<file path="src/rtl/brcomp_pkg.sv">
// Shared definitions for the sequential branch comparator: funct3 codes,
// FSM state encoding and the funct3 decode helpers.
package brcomp_pkg;

   localparam logic [2:0] F3_BEQ  = 3'b000;
   localparam logic [2:0] F3_BNE  = 3'b001;
   localparam logic [2:0] F3_BLT  = 3'b100;
   localparam logic [2:0] F3_BGE  = 3'b101;
   localparam logic [2:0] F3_BLTU = 3'b110;
   localparam logic [2:0] F3_BGEU = 3'b111;

   typedef enum logic [1:0] {
      IDLE = 2'd0,
      BUSY = 2'd1,
      DONE = 2'd2
   } state_t;

   function automatic logic f3_illegal(input logic [2:0] f3);
      return f3[2:1] == 2'b01;
   endfunction

   // Illegal codes 010/011 have funct3[1] set but still compare signed.
   function automatic logic f3_unsigned(input logic [2:0] f3);
      return f3[2] & f3[1];
   endfunction

   function automatic logic f3_taken(input logic [2:0] f3, input logic eq, input logic lt);
      logic taken;
      taken = 1'b0;
      case (f3)
         F3_BEQ:  taken = eq;
         F3_BNE:  taken = !eq;
         F3_BLT:  taken = lt;
         F3_BGE:  taken = !lt;
         F3_BLTU: taken = lt;
         F3_BGEU: taken = !lt;
         default: taken = 1'b0;
      endcase
      return taken;
   endfunction

endpackage

</file>
<file path="src/rtl/brcomp_slice.sv">
// Unsigned compare of one SLICE-bit chunk of the operands.
module brcomp_slice #(
   parameter int SLICE = 8
) (
   input  logic [SLICE-1:0] a,
   input  logic [SLICE-1:0] b,
   output logic             lt,
   output logic             eq
);

   assign lt = (a < b);
   assign eq = (a == b);

endmodule

</file>
<file path="src/rtl/brcomp_seq.sv">
// Multi-cycle branch comparator: walks the operands MSB-first one slice per
// cycle behind a valid/ready handshake and returns registered branch flags.
module brcomp_seq
   import brcomp_pkg::*;
#(
   parameter int XLEN       = 32,
   parameter int SLICE      = 8,
   parameter int EARLY_EXIT = 0
) (
   input  logic            i_clk,
   input  logic            i_rst_n,
   input  logic            i_flush,
   input  logic            i_valid,
   output logic            o_ready,
   input  logic [XLEN-1:0] i_rs1_data,
   input  logic [XLEN-1:0] i_rs2_data,
   input  logic [2:0]      i_funct3,
   output logic            o_valid,
   input  logic            i_ready,
   output logic            o_br_less,
   output logic            o_br_equal,
   output logic            o_br_taken,
   output logic            o_illegal
);

   localparam int NSLICE = XLEN / SLICE;
   localparam int IW     = (NSLICE > 1) ? $clog2(NSLICE) : 1;

   generate
      if (XLEN % SLICE != 0) begin : g_bad_slice
         $error("brcomp_seq: XLEN must be a multiple of SLICE");
      end
   endgenerate

   state_t            state_reg;
   logic [XLEN-1:0]   rs1_reg;
   logic [XLEN-1:0]   rs2_reg;
   logic [2:0]        f3_reg;
   logic [IW-1:0]     idx_reg;
   logic              eq_acc_reg;
   logic              lt_acc_reg;

   logic [XLEN-1:0]   rs1_in;
   logic [XLEN-1:0]   rs2_in;
   logic [SLICE-1:0]  a_sl [NSLICE];
   logic [SLICE-1:0]  b_sl [NSLICE];
   logic              sl_lt;
   logic              sl_eq;
   logic              eq_next;
   logic              lt_next;
   logic              finish;

   // Signed compare becomes unsigned once both sign bits are flipped.
   always_comb begin
      rs1_in = i_rs1_data;
      rs2_in = i_rs2_data;
      rs1_in[XLEN-1] = i_rs1_data[XLEN-1] ^ !f3_unsigned(i_funct3);
      rs2_in[XLEN-1] = i_rs2_data[XLEN-1] ^ !f3_unsigned(i_funct3);
   end

   for (genvar gi = 0; gi < NSLICE; gi++) begin : g_sl
      assign a_sl[gi] = rs1_reg[gi*SLICE +: SLICE];
      assign b_sl[gi] = rs2_reg[gi*SLICE +: SLICE];
   end

   brcomp_slice #(.SLICE(SLICE)) u_slice (
      .a  (a_sl[idx_reg]),
      .b  (b_sl[idx_reg]),
      .lt (sl_lt),
      .eq (sl_eq)
   );

   // The first differing slice decides; lower slices are ignored afterwards.
   always_comb begin
      eq_next = eq_acc_reg & sl_eq;
      lt_next = (eq_acc_reg && !sl_eq) ? sl_lt : lt_acc_reg;
      finish  = (idx_reg == '0) || ((EARLY_EXIT != 0) && eq_acc_reg && !sl_eq);
   end

   assign o_ready = (state_reg == IDLE);

   always_ff @(posedge i_clk) begin
      if (!i_rst_n) begin
         state_reg  <= IDLE;
         rs1_reg    <= '0;
         rs2_reg    <= '0;
         f3_reg     <= '0;
         idx_reg    <= '0;
         eq_acc_reg <= 1'b0;
         lt_acc_reg <= 1'b0;
         o_valid    <= 1'b0;
         o_br_less  <= 1'b0;
         o_br_equal <= 1'b0;
         o_br_taken <= 1'b0;
         o_illegal  <= 1'b0;
      end else if (i_flush) begin
         state_reg <= IDLE;
         o_valid   <= 1'b0;
      end else begin
         case (state_reg)
            IDLE: begin
               if (i_valid) begin
                  rs1_reg    <= rs1_in;
                  rs2_reg    <= rs2_in;
                  f3_reg     <= i_funct3;
                  eq_acc_reg <= 1'b1;
                  lt_acc_reg <= 1'b0;
                  idx_reg    <= IW'(NSLICE - 1);
                  state_reg  <= BUSY;
               end
            end
            BUSY: begin
               eq_acc_reg <= eq_next;
               lt_acc_reg <= lt_next;
               idx_reg    <= idx_reg - 1'b1;
               if (finish) begin
                  state_reg  <= DONE;
                  o_valid    <= 1'b1;
                  o_br_less  <= lt_next;
                  o_br_equal <= eq_next;
                  o_br_taken <= f3_taken(f3_reg, eq_next, lt_next);
                  o_illegal  <= f3_illegal(f3_reg);
               end
            end
            DONE: begin
               if (i_ready) begin
                  state_reg <= IDLE;
                  o_valid   <= 1'b0;
               end
            end
            default: state_reg <= IDLE;
         endcase
      end
   end

endmodule
</file>
<file path="config.mk">
export PLATFORM = ihp-sg13g2
export DESIGN_NAME = brcomp_seq
export DESIGN_NICKNAME = d
export VERILOG_FILES = /design/src/rtl/brcomp_pkg.sv /design/src/rtl/brcomp_slice.sv /design/src/rtl/brcomp_seq.sv
export SDC_FILE = /design/constraint.sdc
export NUM_CORES = 1
export LEC_CHECK = 0
export ABC_AREA = 1
export BUFFER_PORTS_ARGS = -buffer_cell sg13g2_buf_2
export CORE_MARGIN = 24
export CORE_UTILIZATION = 30
export CTS_BUF_LIST = sg13g2_buf_4 sg13g2_buf_8
export DETAILED_ROUTE_END_ITERATION = 8
export GPL_TIMING_DRIVEN = 1
export PLACE_DENSITY = 0.58
export SLEW_MARGIN = 20
export SYNTH_ARGS = -nofsm -noshare
export SYNTH_HDL_FRONTEND = slang
export SYNTH_HIERARCHICAL = 1
export SYNTH_SLANG_ARGS = --single-unit
</file>
<file path="constraint.sdc">
create_clock -name i_clk -period 3.36 [get_ports i_clk]
set_input_delay 0.168 -clock i_clk [delete_from_list [all_inputs] [get_ports i_clk]]
set_output_delay 0.168 -clock i_clk [all_outputs]
set_load 0.005 [all_outputs]
</file>
==> impl_metrics.yaml, run 1 <==
outcome:
  status: "complete, but fails checks"
  violations: "fanout limit"
place:
  numPlacedInstances: 673
  gp_routability_congestion: 0.508
  pre_cts_ws_ps: 1510
  detailed_place_hpwl_um: 13700
  io_buffer_count: 77
  placed_area_sq_um: 8660
clock_network:
  cts_resized: 0
  htreeDepth: 4
  cts_tree: "done"
  clock_latency_ps: 230
  ctsHoldBuffers: 0
  cts_setup_buffers: 0
  numCtsBuffers: 17
  clock-root-buffer: "buf_8"
  cts_sinks: 78
  clock_path_buffers: 2
  clkTransAtPathRegs_ps: 30
global_routing:
  first_global_vias: 3839
  grt.total_usage_pct: 5.37
  top_usage_layer: "Metal2"
  grt_max_degree: 17
  grt-ovfl-total: 0
  use_metal3_pct: 8.62
  metal4_usage_pct: 0.126
  grt_use_metal2_pct: 13.2
  grt_first_pass_wirelength_um: 25100
  grt_antenna_before_repair: 0
finish:
  n_fill_cell: 1573
  ff_latch_area_sq_um: 3820
  fin_cells: 692
  diodes: 0
  layout_commonest_cell: "a21oi_1"
  final_area_sq_um: 9070
  layout_common_cells: "a21oi_1 (110), inv_1 (86), dfrbpq_1 (78), tiehi (78)"
  post-route-util_pct: 38.2
  multi_input_area_sq_um: 2750
  syn_to_final_growth_pct: 22.2
  drive_gt1_share_pct: 15.9
  nets: 764
floorplanning:
  die_x_um: 205
  coreArea_sq_um: 23700
  io_pins: 78
  tap-cell-count: 0
  row_count: 40
  die_y_um: 205
  die_area_sq_um: 42100
  initial_core_util_pct: 31.3
route:
  avgViaCountPerCell: 5.28
  post_drt_wl_per_cell_um: 23.5
  dr.pass1.iters: 4
  wl_metal2_um: 8540
  antenna_left: 0
  metal4_length_um: 483
  wl_um: 16300
  num_vias: 3653
  wl_metal3_um: 7260
  drc: 0
  first_iter_violations: 170
setup_path:
  worstSetupPathType: "reg2reg"
  crit_chain: "buf_1 > buf_1 > a21oi_1 > o21ai_1 > o21ai_1 > inv_1 > nor2_2 > nor2_2 > nand2_2 > nor2_2 > inv_1 > nor3_2 > nand2_1 > inv_1 > nor2_1 > nor3_1 > nor2_1 > a21oi_1"
  worstPathMaxFanout: 7
  critPathCaptureType: "register"
  path_buf_inv: 5
  crit_family: "simple AND/OR/NAND/NOR gates"
  cp_slowest_cell: "dfrbpq_1"
  crit_required_ps: 3470
  slowest_delay_ps: 260
  start_kind: "register"
  worstPathArrival_ps: 1990
sta:
  maxSlewHeadroom_pct: 83.2
  final.setup.tns_ps: 0
  worstMarginPinSlew_ps: 422
  skew_ps: 2.87
  max_freq_ghz: 0.532
  fanout_violations: 1
  rsz0062_at_grt: "no"
  min_period_ps: 1880
  period_share_pct: 56.0
  maxSlewViolCount: 0
  setup_viol_count_final: 0
  fin_ws_ps: 1480
  hold_viol: 0
  whs_ps: 140
pwr:
  power.total_mw: 2.20
  leakage_nw: 943
  powerDensity_nw_per_um2: 243
  peakVddDrop_uv: 2450
yosys:
  ys_seq_area_share_pct: 51.5
  synthSimpleGateAreaFrac_pct: 11.0
  ys_warn_count: 4
  synth_cells: 507
  synth_compound_area_share_pct: 25.2
  synth_comb_area_leader: "compound AO/OA/AOI/OAI gates"
  ys_types: 25
  synth_xor_area_share_pct: 0.782
  synthesis.area_sq_um: 7420
  synth.area.mux_share_pct: 0
  syn_area_per_cell_sq_um: 14.6
  synth_seq_cells: 78
min_path:
  hold_class: "in2reg"
job:
  cap_violations: 0
==> power by group <==
group,internal [mW],switching (mW)
registers,1.33,0.0263
logic,0.0933,0.144
clock network,0.369,0.240
total,1.79,0.411
==> worst paths after layout <==
| kind | slack (ps) | from | cells after the start | to |
|---|---|---|---|---|
| max reg2reg | 1480 | idx_reg[0]$_SDFFE_PN0P_ | 18 | o_br_taken$_SDFFE_PN0P_ |
| min | 140 | i_valid | 3 | state_reg[0]$_SDFFE_PP0P_ |
| min reg2reg | 290 | rs2_reg[16]$_SDFFE_PN0P_ | 2 | rs2_reg[16]$_SDFFE_PN0P_ |
| max | 1480 | idx_reg[0]$_SDFFE_PN0P_ | 18 | o_br_taken$_SDFFE_PN0P_ |
==> worst reg2reg max path, stage by stage (launching register included) <==
cell and delay [ps]:
dfrbpq_1 260, buf_1 170, buf_1 170, a21oi_1 90, o21ai_1 50, o21ai_1 130, inv_1 70, nor2_2 40
nor2_2 70, nand2_2 60, nor2_2 70, inv_1 50, nor3_2 110, nand2_1 110, inv_1 60, nor2_1 40
nor3_1 90, nor2_1 50, a21oi_1 70
==> logic make-up after synthesis <==
group | count (synthesis)
other cells | 1
flops | 78
compound gates | 203
xor+xnor | 4
simple gates | 99
buf+inv | 122
==> cell usage after synthesis, drive strengths merged <==
cell type / number / area share [%]
nand2: 52 / 5.2
nor3: 3 / 0.46
buf: 34 / 4.8
nand3: 7 / 0.86
inv: 88 / 6.6
tiehi: 1 / 0.098
xnor2: 4 / 0.78
dfrbpq: 78 / 51
o21ai: 77 / 9.4
nand4: 1 / 0.15
nand3b: 2 / 0.34
nor2: 23 / 2.6
a21oi: 110 / 13
nand2b: 4 / 0.49
nor2b: 7 / 0.95
a22oi: 16 / 2.3
==> layer usage <==
layer	vias to the layer above	share of wire, %
Metal1	2019	-
Metal5	-	0
Metal3	75	45
Metal2	1559	52
Metal4	0	3.0
==> cell type report <==
type | count | area share (%)
tie | 78 | 6.24
sequential | 78 | 42.1
clock buffer | 17 | 4.42
multi-input combinational | 306 | 30.3
clock inverter | 2 | 0.120
timing repair buffer | 123 | 11.4
inverter | 88 | 5.40
(Power assumes the default switching activity.)
==> inputs of run 2 (changes only) <==
--- a/config.mk
+++ b/config.mk
@@ -5,7 +5,7 @@
 export SDC_FILE = /design/constraint.sdc
 export NUM_CORES = 1
 export LEC_CHECK = 0
-export ABC_AREA = 1
+export ABC_AREA = 0
 export BUFFER_PORTS_ARGS = -buffer_cell sg13g2_buf_2
 export CORE_MARGIN = 24
 export CORE_UTILIZATION = 30
==> constraint.sdc (replaced) <==
create_clock -name i_clk -period 1.9 [get_ports i_clk]
set_input_delay 0.095 -clock i_clk [delete_from_list [all_inputs] [get_ports i_clk]]
set_output_delay 0.095 -clock i_clk [all_outputs]
set_load 0.005 [all_outputs]
==> impl_metrics.yaml, run 2 <==
place:
  detailed_place_hpwl_um: 12200
  io_buffer_count: 77
  gp_routability_congestion: 0.496
setup_path:
  crit_chain: "buf_8 > mux4_1 > xnor2_1 > nand4_1 > a21oi_1 > and4_1 > nor2b_1 > mux2_1 > mux2_1 > a221oi_1"
  crit_required_ps: 1990
  cp_common_cell: "mux2_1"
  path_buf_inv: 1
  worstPathArrival_ps: 1900
  slowest_delay_ps: 270
  worstPathMaxFanout: 7
  critPathCaptureType: "register"
  worstSetupPathType: "reg2reg"
  cp_slowest_cell: "mux4_1"
  crit_family: "multiplexers"
  start_kind: "register"
global_routing:
  grt_antenna_before_repair: 0
  grt.total_usage_pct: 4.79
  top_usage_layer: "Metal2"
  metal4_usage_pct: 0
  grt_use_metal2_pct: 11.8
  grt_max_degree: 17
  first_global_vias: 3048
  use_metal3_pct: 7.81
  grt-ovfl-total: 0
  grt_first_pass_wirelength_um: 22100
route:
  first_iter_violations: 101
  metal4_length_um: 111
  num_vias: 2720
  wl_metal2_um: 8110
  dr.pass1.iters: 6
  drc: 0
  wl_um: 14700
  avgViaCountPerCell: 5.21
  antenna_left: 0
  wl_metal3_um: 6440
  post_drt_wl_per_cell_um: 28.1
finish:
  n_fill_cell: 1565
  layout_commonest_cell: "buf_2"
  syn_to_final_growth_pct: 19.6
  multi_input_area_sq_um: 3260
  nets: 594
  drive_gt1_share_pct: 20.5
  layout_common_cells: "buf_2 (81), tiehi (78), dfrbpq_1 (76)"
  diodes: 0
  ff_latch_area_sq_um: 3820
clock_network:
  clkTransAtPathRegs_ps: 30
  clock_latency_ps: 240
  numCtsBuffers: 17
  htreeDepth: 4
  cts_sinks: 78
  ctsHoldBuffers: 0
  clock-root-buffer: "buf_8"
  cts_tree: "done"
  clock_path_buffers: 2
yosys:
  synthTopCellsByArea: "dfrbpq_1 (50%), mux2_1 (16%), mux4_1 (8.0%)"
  synth_cells: 338
  yosysMostFrequentCell: "dfrbpq_1"
  ys_warn_count: 4
  synth_ff_type: "dfrbpq_1"
  synth_top_area_cell: "dfrbpq_1"
  synth_seq_cells: 78
  synthTopCellsByCount: "dfrbpq_1 (78), mux2_1 (69), and2_1 (67)"
  ys_seq_area_share_pct: 50.4
  syn_area_per_cell_sq_um: 22.4
  synth_top_area_share_pct: 50.4
  synthesis.area_sq_um: 7590
  ys_types: 30
sta:
  maxSlewViolCount: 0
  max_freq_ghz: 0.554
  maxSlewHeadroom_pct: 85.2
  worstMarginPinSlew_ps: 372
  hold_viol: 0
  fanout_violations: 1
  period_share_pct: 95.1
  whs_ps: 89.2
  skew_ps: 13.0
  final.setup.tns_ps: 0
  rsz0062_at_grt: "no"
  min_period_ps: 1810
  setup_viol_count_final: 0
floorplanning:
  die_x_um: 207
  die_area_sq_um: 42900
  coreArea_sq_um: 24600
  row_count: 41
  die_y_um: 207
  initial_core_util_pct: 30.8
  io_pins: 78
  tap-cell-count: 0
pwr:
  power.total_mw: 3.84
  powerDensity_nw_per_um2: 423
  peakVddDrop_uv: 4670
  leakage_nw: 1020
min_path:
  hold_class: "in2reg"
outcome:
  violations: "fanout limit"
  status: "complete, but fails checks"
job:
  cap_violations: 0
==> run 2: kinds of logic after synthesis <==
kind of cell	share of synthesized area [%]
and+or+nand+nor	13.7
muxes	24.5
DFF	50.4
buffers and inverters	6.62
AOI/OAI and AO/OA	2.99
xor gates and xnor gates	1.72
other	0.0956
==> run 2: routing by layer <==
layer   share of wire [%]  vias to the layer above
Metal3                 44                       19
Metal1                  -                     1540
Metal5                  0                        -
Metal2                 55                     1161
Metal4               0.76                        0
==> run 2: report_power, final <==
part | internal [mW] | switching, mW
Clock | 0.653 | 0.417
Sequential | 2.32 | 0.0365
Combinational | 0.252 | 0.162
Total | 3.23 | 0.615
==> run 2: layout make-up <==
type / instances / share of cell area [%]
Clock inverter: 2 / 0.120
Clock buffer: 17 / 4.42
Multi-Input combinational cell: 231 / 35.9
Tie cell: 78 / 6.24
Sequential cell: 78 / 42.1
Inverter: 7 / 0.420
Timing Repair Buffer: 109 / 10.8
==> run 2: worst paths after layout <==
path	from	to	slack (ps)	cells past startpoint
worst max-delay path	idx_reg[1]$_SDFFE_PN0P_	o_br_taken$_SDFFE_PN0P_	90	10
worst min-delay path	i_rst_n	idx_reg[1]$_SDFFE_PN0P_	90	3
worst min register to register	o_valid$_SDFFE_PP0P_	o_valid$_SDFFE_PP0P_	310	2
worst max register to register	idx_reg[1]$_SDFFE_PN0P_	o_br_taken$_SDFFE_PN0P_	90	10
==> run 2: repair_timing <==
| action | in CTS | in global routing |
|---|---|---|
| setup buffers | 0 | 2 |
| setup endpoints to repair | 1 | 1 |
| hold endpoints to repair | 0 | 0 |
| pin swaps | 0 | 0 |
| resized for setup | 1 | 1 |
==> run 2: through the flow <==
stage | util (%) | setup WS, ps | area [sq um] | std cells
detailed placement | 35.1 | -23.4 | 8650 | 501
global placement | 35.1 | 66.0 | 8650 | 501
CTS | 36.8 | 31.5 | 9060 | 520
finish | 36.9 | 93.8 | 9080 | 522
floorplan | - | 49.3 | 8150 | 415
global route | 36.9 | 9.38 | 9080 | 522
==> run 2: worst min-delay path: stages <==
cell     delay [ps]
buf_2           100
o21ai_1          60
a21oi_1          30
==> inputs of run 3 (changes only) <==
--- a/config.mk
+++ b/config.mk
@@ -13,6 +13,7 @@
 export DETAILED_ROUTE_END_ITERATION = 8
 export GPL_TIMING_DRIVEN = 1
 export PLACE_DENSITY = 0.58
+export SETUP_SLACK_MARGIN = 0.4
 export SLEW_MARGIN = 20
 export SYNTH_ARGS = -nofsm -noshare
 export SYNTH_HDL_FRONTEND = slang
==> impl_metrics.yaml, run 3 (same netlist as run 2, synthesis figures left out) <==
outcome:
  status: "complete, but fails checks"
  violations: "fanout limit"
global_routing:
  use_metal3_pct: 7.69
  first_global_vias: 3163
  top_usage_layer: "Metal2"
  grt_antenna_before_repair: 0
  grt.total_usage_pct: 4.78
  grt_max_degree: 17
  grt_first_pass_wirelength_um: 22200
  grt_use_metal2_pct: 11.9
  metal4_usage_pct: 0
  grt-ovfl-total: 0
setup_path:
  worstPathArrival_ps: 1850
  worstSetupPathType: "reg2reg"
  critPathCaptureType: "register"
  worstPathMaxFanout: 4
  crit_required_ps: 1990
  slowest_delay_ps: 260
  start_kind: "register"
  crit_chain: "buf_8 > mux4_1 > buf_1 > nor2b_1 > o21ai_1 > a21oi_1 > o21ai_1 > and3_1 > mux2_1 > mux2_1 > a221oi_1"
  cp_slowest_cell: "mux4_1"
  crit_family: "multiplexers"
  path_buf_inv: 2
route:
  antenna_left: 0
  dr.pass1.iters: 4
  wl_metal3_um: 6360
  drc: 0
  metal4_length_um: 145
  num_vias: 2797
  post_drt_wl_per_cell_um: 26.8
  wl_metal2_um: 8220
  wl_um: 14700
  first_iter_violations: 111
  avgViaCountPerCell: 5.09
sta:
  worstMarginPinSlew_ps: 330
  final.setup.tns_ps: 0
  rsz0062_at_grt: "yes"
  hold_viol: 0
  period_share_pct: 92.6
  skew_ps: 3.84
  setup_viol_count_final: 0
  max_freq_ghz: 0.568
  maxSlewViolCount: 0
  whs_ps: 91.5
  min_period_ps: 1760
  maxSlewHeadroom_pct: 86.8
  fanout_violations: 1
floorplanning:
  row_count: 41
  die_area_sq_um: 42900
  coreArea_sq_um: 24600
  die_y_um: 207
  initial_core_util_pct: 30.8
  tap-cell-count: 0
  io_pins: 78
  die_x_um: 207
pwr:
  leakage_nw: 1000
  p_int_mw: 3.26
  power.share.clock_pct: 28.9
  seq_power_share_pct: 60.0
  peakVddDrop_uv: 3670
  p_sw_mw: 0.663
  swShare_pct: 16.9
  powerDensity_nw_per_um2: 421
  combPwrFrac_pct: 11.2
finish:
  syn_to_final_growth_pct: 22.9
  layout_commonest_cell: "buf_2"
  layout_common_cells: "buf_2 (88), tiehi (78), dfrbpq_1 (76)"
  drive_gt1_share_pct: 21.7
  nets: 608
  diodes: 0
min_path:
  hold_class: "in2reg"
job:
  cap_violations: 0
clock_network:
  htreeDepth: 4
  cts_tree: "done"
  clkTransAtPathRegs_ps: 30
  cts_sinks: 78
  ctsHoldBuffers: 0
  numCtsBuffers: 17
  clock_latency_ps: 230
  clock_path_buffers: 2
  clock-root-buffer: "buf_8"
place:
  io_buffer_count: 77
  gp_routability_congestion: 0.496
  detailed_place_hpwl_um: 12100
==> run 3: repair_timing <==
item                                    4_1_cts  5_1_grt
pin swaps                                     2        3
gates cloned                                  0        0
gates resized for setup                       8        2
endpoints found under the setup margin        4       39
setup buffers                                13        4
==> run 3: area by class of cell <==
class                           instances  area (sq um)
Clock inverter                         15          81.6
Clock buffer                           17           401
Multi-Input combinational cell        231          3260
Tie cell                               78           566
Inverter                                7          38.1
Sequential cell                        78          3820
Timing Repair Buffer                  123          1150
Fill cell                            1576         15300
==> run 3: path summary, 6_finish.rpt <==
kind         slack (ps)  depth (start not counted)                       to                    start
max                 140                         11  o_br_taken$_SDFFE_PN0P_  idx_reg[0]$_SDFFE_PN0P_
min                  90                          3   o_illegal$_SDFFE_PN0P_                  i_rst_n
max reg2reg         140                         11  o_br_taken$_SDFFE_PN0P_  idx_reg[0]$_SDFFE_PN0P_
min reg2reg         290                          2   o_illegal$_SDFFE_PN0P_   o_illegal$_SDFFE_PN0P_
==> run 3: power by group through the flow <==
stage | Sequential [mW] | Combinational (mW) | Clock, mW
after global placement | 2.38 | 0.401 | 0
final | 2.35 | 0.438 | 1.13
after detailed placement | 2.38 | 0.409 | 0
after floorplan | 2.36 | 0.352 | 0
after CTS | 2.36 | 0.434 | 1.17
after global routing | 2.36 | 0.480 | 1.23
==> run 3: per-layer routing <==
layer,share of wire [%],vias up
Metal1,-,1577
Metal4,0.98,0
Metal5,0,-
Metal2,56,1182
Metal3,43,38
==> run 3: worst min-delay path, delay by kind of cell <==
family,cells,cell delay (ps)
buffers and inverters,2,150
AOI/OAI and AO/OA,1,40
==> run 3: per-stage QoR <==
stage	instance area [sq um]	setup WS [ps]	util (%)	instances	power, mW
6_report	9320	140	37.9	549	3.93
5_1_grt	9320	47.3	37.9	549	4.07
4_1_cts	9280	207	37.7	545	3.96
3_5_place_dp	8640	76.7	35.1	500	2.79
3_3_place_gp	8640	145	35.1	500	2.78
2_1_floorplan	8210	253	-	415	2.71
